File: src/rtl/bus_regbank_slave.sv
// ============================================================================
// Module   : bus_regbank_slave
// Brief    : Pipelined bus slave exposing NUMREGS 32-bit R/W registers with
//            configurable wait states and a two-cycle error response.
// Revision : 1.0  initial release
// ============================================================================
`default_nettype none

module bus_regbank_slave #(
    parameter int          NUMREGS    = 16,
    parameter int          WAITSTATES = 1,
    parameter logic [31:0] BASEADDR   = 32'h0
) (
    input  logic                    main_clk_i,
    input  logic                    main_rst_i,
    input  logic [1:0]              bus_trans_i,
    input  logic [31:0]             bus_addr_i,
    input  logic                    bus_write_i,
    input  logic [31:0]             bus_wdata_i,
    output logic                    bus_ready_o,
    output logic                    bus_resp_o,
    output logic [31:0]             bus_rdata_o,
    output logic [32*NUMREGS-1:0]   regs_o
);

    localparam int IW = (NUMREGS > 1) ? $clog2(NUMREGS) : 1;
    localparam int CW = (WAITSTATES > 0) ? $clog2(WAITSTATES + 1) : 1;

    typedef enum logic [2:0] {
        ST_IDLE = 3'd0,
        ST_WAIT = 3'd1,
        ST_DATA = 3'd2,
        ST_ERR1 = 3'd3,
        ST_ERR2 = 3'd4
    } state_t;

    state_t          state_q;
    logic            ready_q;
    logic            resp_q;
    logic [CW-1:0]   cnt_q;
    logic            write_q;
    logic [IW-1:0]   idx_q;
    logic [31:0]     regs_q [NUMREGS];

    logic [31:0]     w_off;
    logic            w_valid;
    logic            w_accept;
    logic [IW-1:0]   w_index;
    logic            w_unused_trans;

    // BASEADDR is word aligned, so the offset's low bits mirror the address's.
    assign w_off          = bus_addr_i - BASEADDR;
    assign w_valid        = (w_off[1:0] == 2'b00) && (bus_addr_i >= BASEADDR) &&
                            ({2'b00, w_off[31:2]} < 32'(NUMREGS));
    assign w_index        = w_off[IW+1:2];
    assign w_accept       = ready_q && bus_trans_i[1];
    assign w_unused_trans = bus_trans_i[0];

    always_ff @(posedge main_clk_i) begin
        if (main_rst_i) begin
            state_q <= ST_IDLE;
            ready_q <= 1'b1;
            resp_q  <= 1'b0;
            cnt_q   <= '0;
            write_q <= 1'b0;
            idx_q   <= '0;
            for (int i = 0; i < NUMREGS; i++) begin
                regs_q[i] <= '0;
            end
        end else begin
            if (state_q == ST_DATA && write_q) begin
                regs_q[idx_q] <= bus_wdata_i;
            end

            case (state_q)
                ST_IDLE, ST_DATA, ST_ERR2: begin
                    if (w_accept) begin
                        write_q <= bus_write_i;
                        idx_q   <= w_index;
                        if (!w_valid) begin
                            state_q <= ST_ERR1;
                            ready_q <= 1'b0;
                            resp_q  <= 1'b1;
                        end else if (WAITSTATES == 0) begin
                            state_q <= ST_DATA;
                            ready_q <= 1'b1;
                            resp_q  <= 1'b0;
                        end else begin
                            state_q <= ST_WAIT;
                            cnt_q   <= CW'(WAITSTATES);
                            ready_q <= 1'b0;
                            resp_q  <= 1'b0;
                        end
                    end else begin
                        state_q <= ST_IDLE;
                        ready_q <= 1'b1;
                        resp_q  <= 1'b0;
                    end
                end
                ST_WAIT: begin
                    cnt_q <= cnt_q - CW'(1);
                    if (cnt_q == CW'(1)) begin
                        state_q <= ST_DATA;
                        ready_q <= 1'b1;
                    end
                end
                ST_ERR1: begin
                    state_q <= ST_ERR2;
                    ready_q <= 1'b1;
                    resp_q  <= 1'b1;
                end
                default: begin
                    state_q <= ST_IDLE;
                    ready_q <= 1'b1;
                    resp_q  <= 1'b0;
                end
            endcase
        end
    end

    assign bus_ready_o = ready_q;
    assign bus_resp_o  = resp_q;
    assign bus_rdata_o = (state_q == ST_DATA && !write_q) ? regs_q[idx_q] : 32'h0;

    for (genvar g = 0; g < NUMREGS; g++) begin : g_regs_o
        assign regs_o[32*g +: 32] = regs_q[g];
    end

endmodule

`default_nettype wire

File: config.mk
export PLATFORM = asap7
export DESIGN_NAME = bus_regbank_slave
export DESIGN_NICKNAME = d
export VERILOG_FILES = /design/src/rtl/bus_regbank_slave.sv
export SDC_FILE = /design/constraint.sdc
export NUM_CORES = 1
export LEC_CHECK = 0
export BUFFER_PORTS_ARGS = -buffer_cell BUFx2_ASAP7_75t_R
export CAP_MARGIN = 10
export CORE_MARGIN = 1.5
export CORE_UTILIZATION = 55
export CORNER = BC
export CTS_CLUSTER_SIZE = 30
export DETAILED_ROUTE_END_ITERATION = 12
export PLACE_DENSITY_LB_ADDON = 0.3
export SYNTH_ARGS = -nofsm -noshare
export SYNTH_HDL_FRONTEND = slang
export SYNTH_SLANG_ARGS = --single-unit
File: constraint.sdc
# times in ps, capacitances in fF
create_clock -name main_clk_i -period 680 [get_ports main_clk_i]
set_input_delay 204 -clock main_clk_i [delete_from_list [all_inputs] [get_ports main_clk_i]]
set_output_delay 204 -clock main_clk_i [all_outputs]
set_load 0.5 [all_outputs]
Yosys cells after proc, flatten, opt, wreduce, memory -nomap -nowiden
Memory sizes are Yosys's and may differ from the RTL's. A register that Yosys moved wholly into a read port is not among the register bits.
Index checks and enable logic that the tools add are counted.
Word-level totals
  register bits after elaboration: 11
  memory bits (writable): 512
  output and inout bits: 546
  memories: 1
Memories
  regs_q: depth 16, bits a word 32, rd ports 17, clocked after Yosys merged registers in 1, wr ports 16, RTL line 43  | logic [31:0] regs_q [NUMREGS];
Cells by class
  add/sub/neg operators: 1
  $lt $le $gt $ge: 1
  equality and inequality tests: 7
  muxes and demuxes: 24
  reductions and logical operators: 12
Operators with widths (count)
  $mux 32: 2
  $reduce_or 32->1: 1
  $lt 30x5->1 const B: 1
  $mux 1: 12
  $mux 4: 3
  $pmux 3 s3: 1
  $eq 3x2->1 const B: 2
  $mux 3: 2
  $ne 2x2->1 const B: 3
  $logic_and 1x1->1: 4
  $pmux 1 s2: 2
  $eq 3x1->1 const B: 1
  $eq 3x3->1 const B: 1
  $logic_not 3->1: 1
  $pmux 1 s3: 1
  $reduce_and 3->1: 1
  $reduce_or 3->1: 1
  $logic_not 2->1: 1
  $mux 2: 1
  $reduce_and 2->1: 1
  $reduce_bool 2->1: 1
  $logic_not 1->1: 1
  $sub 1x1->1 const B: 1

Depth between registers and ports, before layout
Gate-level depths: netlist of the first run.
  word-level depth: 7
  gate-level depth with buffers: 9
  gate-level depth less buffers: 5

Least setup slack after synthesis of the first run
Ideal clock, no wire load.
  path type: register to output
  start: register (tool-made name)
  end: output bus_rdata_o[19]
  data arrival time: 195.9 ps
  data required time: 476.0 ps
  path slack: 280.1 ps
  stages on the path, launching flop included: 9
  path buffers: 3
  cell sequence: DFFHQNx1 -> BUFx2 -> BUFx2 -> BUFx2 -> NAND2x1 -> OA211x2 -> AO21x1 -> OR3x1 -> AO222x2
RTL lines
  end: declaration: RTL line 22  | output logic [31:0] bus_rdata_o,

==> results of run 1 <==
## logic make-up after synthesis
kind of cell / after synthesis / share of synthesized area
AND/OR/NAND/NOR: 659 / 0.206
flip-flops: 527 / 0.387
AO/OA/AOI/OAI: 1106 / 0.285
buffers and inverters: 832 / 0.122
## power groups by stage
stage | clock (mW) | combinational, mW | sequential (mW)
2_1_floorplan | 0 | 0.206 | 1.22
3_3_place_gp | 0 | 0.238 | 1.23
3_5_place_dp | 0 | 0.238 | 1.23
4_1_cts | 0.958 | 0.239 | 1.19
5_1_grt | 0.991 | 0.251 | 1.19
6_report | 0.958 | 0.245 | 1.19
## state kept, by name, indices dropped and copies added (netlist names), named ones only
signal / flops
bus_resp_o: 1
write_q: 1
idx_q: 4
cnt_q: 1
state_q: 3
bus_ready_o: 1
regs_q: 512
## stage by stage
stage / instance area (µm²) / power, mW / util
2_1_floorplan: 397 / 1.43 / -
3_3_place_gp: 429 / 1.47 / 0.597
3_5_place_dp: 429 / 1.47 / 0.597
4_1_cts: 442 / 2.39 / 0.616
5_1_grt: 442 / 2.43 / 0.616
6_report: 442 / 2.39 / 0.616
## worst register-to-register path, stage delays in order (launching register included)
cell and delay, ps:
DFFHQNx1 56, INVx1 98, AND4x2 91, BUFx6f 54, NOR3x1 36, AO21x1 22
## routing by layer
layer	up-vias	global-route usage
M7	-	0
M6	0	0
M5	2	0.0233
M4	373	0.0534
M3	2046	0.302
M2	16100	0.290
M1	11200	-
## area by class of cell
class | instances | share of cell area
multi-input combinational | 1765 | 0.441
tap | 248 | 0.0164
timing repair buffer | 654 | 0.112
clock buffer | 45 | 0.0281
inverter | 526 | 0.0521
sequential | 527 | 0.348
clock inverter | 6 | 0.00191
## cell usage in the layout (no fill, tap or decap), types with 3 or more instances in the layout
cell	count
BUFx2	614
INVx1	525
DFFHQNx1	525
AO21x1	504
NOR3x1	321
OA21x2	212
NAND2x1	178
OA211x2	166
OAI21x1	160
NOR2x1	87
OR3x1	34
AO222x2	32
AO32x1	32
BUFx16f	26
BUFx3	22
BUFx6f	19
BUFx12	7
AND3x1	6
AND4x2	6
OR4x1	6
AND2x2	5
OR5x1	4
OR4x2	4
BUFx8	4
BUFx4f	4
INVx3	3
AND3x2	3
BUFx24	3
## worst max path at each step
stage | to | cells past startpoint | slack [ps] | startpoint
after floorplan | bus_rdata_o[19] | 8 | 280 | register
after global placement | bus_rdata_o[1] | 6 | 145 | register
after detailed placement | bus_rdata_o[1] | 6 | 145 | register
after CTS | bus_rdata_o[21] | 6 | 61 | register
after global routing | bus_rdata_o[8] | 6 | 20 | register
final | bus_rdata_o[8] | 6 | 7 | register
==> results.toml, run 1 <==
[critical_path]
reg2regPathDepth = 5
worstReg2RegStart = "idx_q[2]$_SDFFE_PP0P_"
timing.rr.end = "regs_q[13][7]$_SDFFCE_PN0P_"
crit_buf_inv = 2
worstSetupEndpointType = "output pin"
critPathSlowestCell = "DFFHQNx3"
crit_type = "register to output pin"
critical_path.top_delay_family = "compound AO/OA/AOI/OAI gates"
cpPeakStageDelay_ps = 82
crit_path_max_fanout = 116
crit_path_start_kind = "register"
required_ps = 476
cp.arrival_ps = 469
r2r_slack_ps = 320
path_cells = "BUFx6f > OA211x2 > AO21x1 > OR3x1 > AO222x2 > BUFx2"

[clocking]
cts_num_sinks = 527
path_clk_slew_ps = 14
clock_latency_ps = 79
cts-root-buf = "BUFx8"
cts_tree = "done"
post-cts-setup-buffers = 0
cts_max_level = 1
cts_resized = 0
cts.path.max_buffers = 3
numCtsBuffers = 28
hold_buffers = 0

[power]
cell_internal_pwr_mw = 1.79
p_clk_frac = 0.400
switching_share = 0.253
power_switching_mw = 0.606
leakage_nw = 298
ir_drop_uv = 3340
p_per_area_nw_per_um2 = 5410
seq_power_share = 0.497
p_comb_frac = 0.102

[routing]
dr.pass1.iters = 5
drt-m2-wl_um = 3530
wire_per_inst_um = 2.86
vias = 29700
top_layer_used = "M6"
drc = 0
ant_nets = 0
postRouteWirelength_um = 10800
drt_iter0_drc = 682
wl_m3_um = 5490
wl_m4_um = 1450
viasPerCell = 7.87

[placed_design]
dpl_worst_slack_ps = 145
dp.cells = 3720
gp_congestion = 0.595
hpwlAfterDp_um = 8140
io_buffer_count = 613

[sta]
finClkSkew_ps = 11.7
rsz0062_at_grt = "false"
relSlewSlack = -0.171
setup_tns_ps = 0
hold_ws_ps = 46.2
report.final.slew_viol_count = 131
max_freq_mhz = 1490
fin_crit_sh = 0.990
fin_ws_ps = 6.88
max_slew.worst_pin.slew_ps = 375
hold_viol = 0
setup_viol = 0
fin_crit_ps = 673

[logic_synthesis]
synth.most_common_cell = "DFFHQNx1"
synth_top_cell_by_area = "DFFHQNx1"
yosys-top-cells-count = "527 x DFFHQNx1, 526 x INVx1, 504 x AO21x1"
synthArstFlopShare = 0
synthTopCellsByArea = "DFFHQNx1 39%, NOR3x1 13%, AO21x1 11%"
ys_warn_count = 1
syn-mean-instance-area_um2 = 0.127
ys.flop_type = "DFFHQNx1"
synth_cells = 3124
synthesis.area_um2 = 397
synth_cell_types = 27
syn_nets = 3193
synth_seq_cells = 527
yosysSeqAreaShare = 0.387
yosysTopAreaCellShare = 0.387

[floorplanning]
initial_core_util = 0.553
die_w_um = 29.9
core_area_um2 = 717
die_area_um2 = 892
die_h_um = 29.9
ios = 615
row_count = 99

[finish]
multi_input_area_um2 = 195
antenna_cells = 0
fillerInstances = 3850
layout-drive-gt1-share = 0.323
final_cells = 3771
layout.nets = 3571
regArea_um2 = 154
syn2layout_area_growth_pct = 11.3

[global_routing]
globalRouteTotalUtil = 0.138
grt_max_degree = 117
grt_pass1_vias = 25800
grt-ovfl-total = 0
grt_pass1_wl_um = 15500

[hold_path]
min_to = "regs_q[10][2]$_SDFFCE_PN0P_"
min_from = "regs_q[10][2]$_SDFFCE_PN0P_"
worstHoldPathCells = 2
hold_path.class = "register to register"

[run_status]
status = "finished, violations left"
violations = "slew limit"

[run]
maxCapViolCount = 0
Power figures use the tool's default switching activity.
==> inputs of run 2 (changes only) <==
CORE_UTILIZATION = 51   (was 55)
clock period = 570 ps   (was 680 ps; I/O delays follow)
==> run 2 against run 1 <==
The run now ends clean. Power is 20% higher. Sequential power is 18% higher. Largest cell class unchanged. Clock skew is 3.9 ps lower. Hold slack hardly changed. Die area is 7.0% higher. Flip-flop and latch count stayed put. Cell count is 0.56% higher. Non-clock buffer count is 14 higher. Wire length is 2.8% higher.
==> results.toml, run 2 (synthesis results as in run 1) <==
[run_status]
status = "completed"

[routing]
drt_iter0_drc = 741
drc = 0
viasPerCell = 7.88
vias = 29900
wire_per_inst_um = 2.93
ant_nets = 0
dr.pass1.iters = 4
postRouteWirelength_um = 11100

[sta]
setup_viol = 0
hold_ws_ps = 46.2
max_slew.worst_pin.slew_ps = 309
setup_tns_ps = 0
relSlewSlack = 0.0334
rsz0062_at_grt = "false"
hold_viol = 0
fin_crit_ps = 551
finClkSkew_ps = 7.72
max_freq_mhz = 1820
report.final.slew_viol_count = 0
fin_ws_ps = 19.1
fin_crit_sh = 0.967

[global_routing]
m4_usage = 0.0545
top_usage_layer = "M3"
use_m3 = 0.286
grt-ovfl-total = 0
globalRouteTotalUtil = 0.133
grt.m2_usage = 0.279
grt_pass1_wl_um = 16000
grt_pass1_vias = 26100
grt_max_degree = 84

[floorplanning]
row_count = 102
die_w_um = 30.9
die_h_um = 30.9
ios = 615
die_area_um2 = 955
initial_core_util = 0.517
core_area_um2 = 767

[critical_path]
r2r_slack_ps = 219
required_ps = 399
critPathSlowestCell = "OA211x2"
worstSetupEndpointType = "output pin"
path_cells = "BUFx6f > OA211x2 > AO21x1 > OR3x1 > AO222x2 > BUFx2"
crit_path_max_fanout = 83
crit_path_start_kind = "register"
timing.rr.end = "regs_q[12][6]$_SDFFCE_PN0P_"
reg2regPathDepth = 6
worstReg2RegStart = "idx_q[2]$_SDFFE_PP0P_"
cpPeakStageDelay_ps = 60
cp.arrival_ps = 380
crit_type = "register to output pin"

[clocking]
cts_tree = "done"
path_clk_slew_ps = 15
cts-root-buf = "BUFx8"
cts_num_sinks = 527
cts_max_level = 1
numCtsBuffers = 28
cts.path.max_buffers = 3
clock_latency_ps = 77

[power]
p_per_area_nw_per_um2 = 6470
ir_drop_uv = 4000
seq_power_share = 0.493
power_mw = 2.87
power_switching_mw = 0.724
p_clk_frac = 0.405
leakage_nw = 300
p_comb_frac = 0.103
switching_share = 0.252
cell_internal_pwr_mw = 2.15

[finish]
design_area_um2 = 443
final_common_cell = "BUFx2"
largest-register = "regs_q"
largest_reg_flops = 512
syn2layout_area_growth_pct = 11.7
fillerInstances = 4267
layout.nets = 3585
final_cells = 3792
final_cell_mix = "618 x BUFx2, 525 x INVx1, 525 x DFFHQNx1"
layout-drive-gt1-share = 0.326
antenna_cells = 0
largestRegisters = "regs_q (512), idx_q (4), state_q (3)"
final_util = 0.578

[placed_design]
dpl_worst_slack_ps = 94.9
gp_congestion = 0.587
io_buffer_count = 613
hpwlAfterDp_um = 8400
dp.cells = 3742
placed_area_um2 = 430

[hold_path]
min_from = "regs_q[10][3]$_SDFFCE_PN0P_"
hold_path.class = "register to register"
worstHoldPathCells = 2
min_to = "regs_q[10][3]$_SDFFCE_PN0P_"

[run]
maxCapViolCount = 0
run 2: power groups by stage:
stage          logic [mW]  registers (mW)  clock network, mW
2_1_floorplan       0.245            1.46                  0
3_3_place_gp        0.290            1.46                  0
3_5_place_dp        0.291            1.46                  0
4_1_cts             0.291            1.42               1.16
5_1_grt             0.305            1.41               1.20
6_report            0.295            1.41               1.16
run 2: final cells by class:
type / instances / area (µm²) / area share
Multi-Input combinational cell: 1765 / 195 / 0.440
Sequential cell: 527 / 154 / 0.347
Timing Repair Buffer: 668 / 50.8 / 0.115
Inverter: 526 / 23.0 / 0.0520
Clock buffer: 46 / 12.9 / 0.0290
Tap cell: 256 / 7.46 / 0.0168
Clock inverter: 4 / 0.394 / 0.000888
run 2: per-layer routing:
metal,vias up,wire (µm)
M2,16300,3730
M5,2,366
M6,0,0
M7,-,0
M1,11200,-
M3,1996,5530
M4,356,1470
run 2: how the worst max path moves through the flow:
stage | from | endpoint | slack (ps) | cells past startpoint
2_1_floorplan | register | bus_rdata_o[19] | 203 | 8
3_3_place_gp | register | bus_rdata_o[21] | 95 | 6
3_5_place_dp | register | bus_rdata_o[21] | 95 | 6
4_1_cts | register | bus_rdata_o[21] | 9 | 6
5_1_grt | register | bus_rdata_o[8] | 25 | 6
6_report | register | bus_rdata_o[7] | 19 | 6
run 2: repair_timing:
action                                  CTS  global route
resized for setup                         0             1
setup buffers                             0             0
hold buffers                              0             0
endpoints found under the setup margin    0             2
run 2: critical path, delay by kind of cell, from the launching register on:
| family | cells | cell delay, ps |
|---|---|---|
| buf+inv | 2 | 37 |
| simple gates | 1 | 25 |
| compound gates | 3 | 107 |
| flops | 1 | 58 |
==> inputs of run 3 (changes only) <==
ABC_AREA = 1   (was default)
CORE_UTILIZATION = 52   (was 51)
PLACE_DENSITY = 0.78   (was default)
PLACE_DENSITY_LB_ADDON = default   (was 0.3)
==> run 3 against run 2 <==
The run now ends with slew limit, setup timing unresolved. Final area is 7.9% higher. Synthesized cell count is 5.7% higher. Synthesized area is 9.4% higher. Sequential share of layout area is 2.5 points lower. Register-to-register slack worse by 22 ps. Largest power group unchanged. Clock power hardly changed. Critical endpoint is now bus_rdata_o[0].
==> results.toml, run 3 <==
[run]
maxCapViolCount = 0

[power]
ir_drop_uv = 4330
p_per_area_nw_per_um2 = 6990
power_mw = 3.34
leakage_nw = 301

[critical_path]
worstReg2RegStart = "idx_q[1]$_SDFFE_PP0P_"
cp.arrival_ps = 437
reg2regPathDepth = 6
worstSetupEndpointType = "output pin"
required_ps = 399
crit_type = "register to output pin"
timing.rr.end = "regs_q[9][15]$_SDFFCE_PN0P_"
r2r_slack_ps = 197
crit_path_max_fanout = 101
crit_path_start_kind = "register"

[routing]
wire_per_inst_um = 3.36
drc = 0
drt_iter0_drc = 681
vias = 32900
postRouteWirelength_um = 13300
viasPerCell = 8.30
ant_nets = 0
dr.pass1.iters = 7

[hold_path]
worstHoldPathCells = 1
hold_path.class = "register to register"
min_to = "regs_q[1][13]$_SDFFCE_PN0P_"
min_from = "regs_q[1][13]$_SDFFCE_PN0P_"

[floorplanning]
row_count = 106
die_area_um2 = 1020
core_area_um2 = 827
initial_core_util = 0.525
ios = 615
die_w_um = 31.9
die_h_um = 31.9

[logic_synthesis]
synth.most_common_cell = "OAI21x1"
synth_top_cell_by_area = "DFFHQNx1"
synthesis.area_um2 = 434
yosys-top-cells-count = "596 x OAI21x1, 535 x INVx1, 527 x DFFHQNx1"
synth_cell_types = 24
yosysTopAreaCellShare = 0.354
ys_warn_count = 1
synth_seq_cells = 527
synth_cells = 3301
syn-mean-instance-area_um2 = 0.132
ys.flop_type = "DFFHQNx1"
synthTopCellsByArea = "DFFHQNx1 35%, NAND3x1 19%, OAI21x1 16%"
syn_nets = 3370
synthArstFlopShare = 0
yosysSeqAreaShare = 0.354

[clocking]
cts.path.max_buffers = 3
cts_max_level = 1
post-cts-setup-buffers = 0
path_clk_slew_ps = 15
cts-root-buf = "BUFx8"
clock_latency_ps = 80
cts_num_sinks = 527
numCtsBuffers = 29
cts_tree = "done"

[finish]
fillerInstances = 4219
largestRegisters = "regs_q (512), idx_q (4), state_q (3)"
final_common_cell = "BUFx2"
antenna_cells = 0
syn2layout_area_growth_pct = 10.1
layout.nets = 3745
final_cell_mix = "618 x BUFx2, 596 x OAI21x1, 531 x INVx1"
design_area_um2 = 479
layout-drive-gt1-share = 0.234
largest_reg_flops = 512
largest-register = "regs_q"

[sta]
max_slew.worst_pin.slew_ps = 322
setup_viol = 15
hold_viol = 0
rsz0062_at_grt = "false"
finClkSkew_ps = 10.2
fin_crit_ps = 608
report.final.slew_viol_count = 14
max_freq_mhz = 1640
relSlewSlack = -0.00757
fin_crit_sh = 1.07
fin_ws_ps = -38.3

[global_routing]
globalRouteTotalUtil = 0.150
grt-ovfl-total = 0
grt_pass1_wl_um = 18600
grt_pass1_vias = 28300
grt_max_degree = 102

[run_status]
violations = "slew limit, setup timing"
status = "finished, violations left"

[placed_design]
placed_area_um2 = 463
gp_congestion = 0.590
io_buffer_count = 613
hpwlAfterDp_um = 9470
==> run 3: changes by cell type in the layout (fill, tap and decap cells not counted), sizes merged, moves of 45 or more <==
| cell | previous run | this run |
|---|---|---|
| NAND3 | 0 | 512 |
| NAND2 | 179 | 64 |
| AOI21 | 0 | 106 |
| NOR3 | 321 | 1 |
| AO21 | 504 | 457 |
| OA211 | 166 | 0 |
| OA21 | 212 | 66 |
| NOR2 | 88 | 43 |
| OAI21 | 160 | 596 |
==> run 3: power breakdown <==
| group | switching [mW] | internal [mW] | total, mW |
|---|---|---|---|
| combinational | 0.484 | 0.247 | 0.732 |
| clock | 0.535 | 0.656 | 1.19 |
| sequential | 0.0157 | 1.41 | 1.42 |
==> run 3: worst max path at each step <==
| stage | slack, ps | end | cells after the start | start |
|---|---|---|---|---|
| after floorplan | 228 | bus_rdata_o[29] | 9 | register |
| after global placement | 109 | bus_rdata_o[13] | 8 | register |
| after detailed placement | 108 | bus_rdata_o[13] | 8 | register |
| after CTS | 21 | bus_rdata_o[13] | 8 | register |
| after global routing | 7 | bus_rdata_o[13] | 8 | register |
| final | -38 | bus_rdata_o[0] | 7 | register |
==> run 3: final cells by class <==
| class | instances | area (µm²) | share of cell area |
|---|---|---|---|
| sequential | 527 | 154 | 0.321 |
| clock buffer | 46 | 12.9 | 0.0270 |
| multi-input combinational | 1894 | 226 | 0.471 |
| clock inverter | 7 | 1.17 | 0.00244 |
| timing repair buffer | 685 | 53.6 | 0.112 |
| tap | 266 | 7.76 | 0.0162 |
| inverter | 539 | 23.8 | 0.0497 |
==> run 3: cell families after synthesis <==
kind of cell,count (synthesis),share of synthesized area
AOI/OAI and AO/OA,1227,0.297
and+or+nand+nor,667,0.221
buffers and inverters,880,0.129
DFF,527,0.354
==> run 3: worst max-delay path: stages, from the launching register on <==
cell and delay [ps]:
DFFHQNx3 75, BUFx6f 39, AND2x2 52, OA21x2 19
AOI21x1 13, OAI21x1 14, AOI21x1 14, BUFx2 20
==> run 3: per-layer routing <==
metal	vias up	wire length, µm	global-route usage
M4	444	2150	0.0564
M1	11500	-	-
M2	17900	4750	0.370
M3	2996	5960	0.284
M5	4	463	0.0247
M7	-	0	0
M6	0	2	0
==> run 3: timing repair <==
action	4_1_cts	5_1_grt
resized for setup	0	3
hold buffers	0	0
endpoints found under the setup margin	0	24
==> run 3: metrics by stage <==
step / util / hold WS (ps) / TNS, ps / worst slack, ps / cells
6_report: 0.579 / 35.0 / -457 / -38.3 / 3964
5_1_grt: 0.579 / 36.0 / 0 / 6.59 / 3964
4_1_cts: 0.577 / 35.3 / 0 / 21.3 / 3959
3_5_place_dp: 0.560 / 35.1 / 0 / 108 / 3906
3_3_place_gp: 0.560 / 34.9 / 0 / 109 / 3906
2_1_floorplan: - / 34.0 / 0 / 228 / 3301
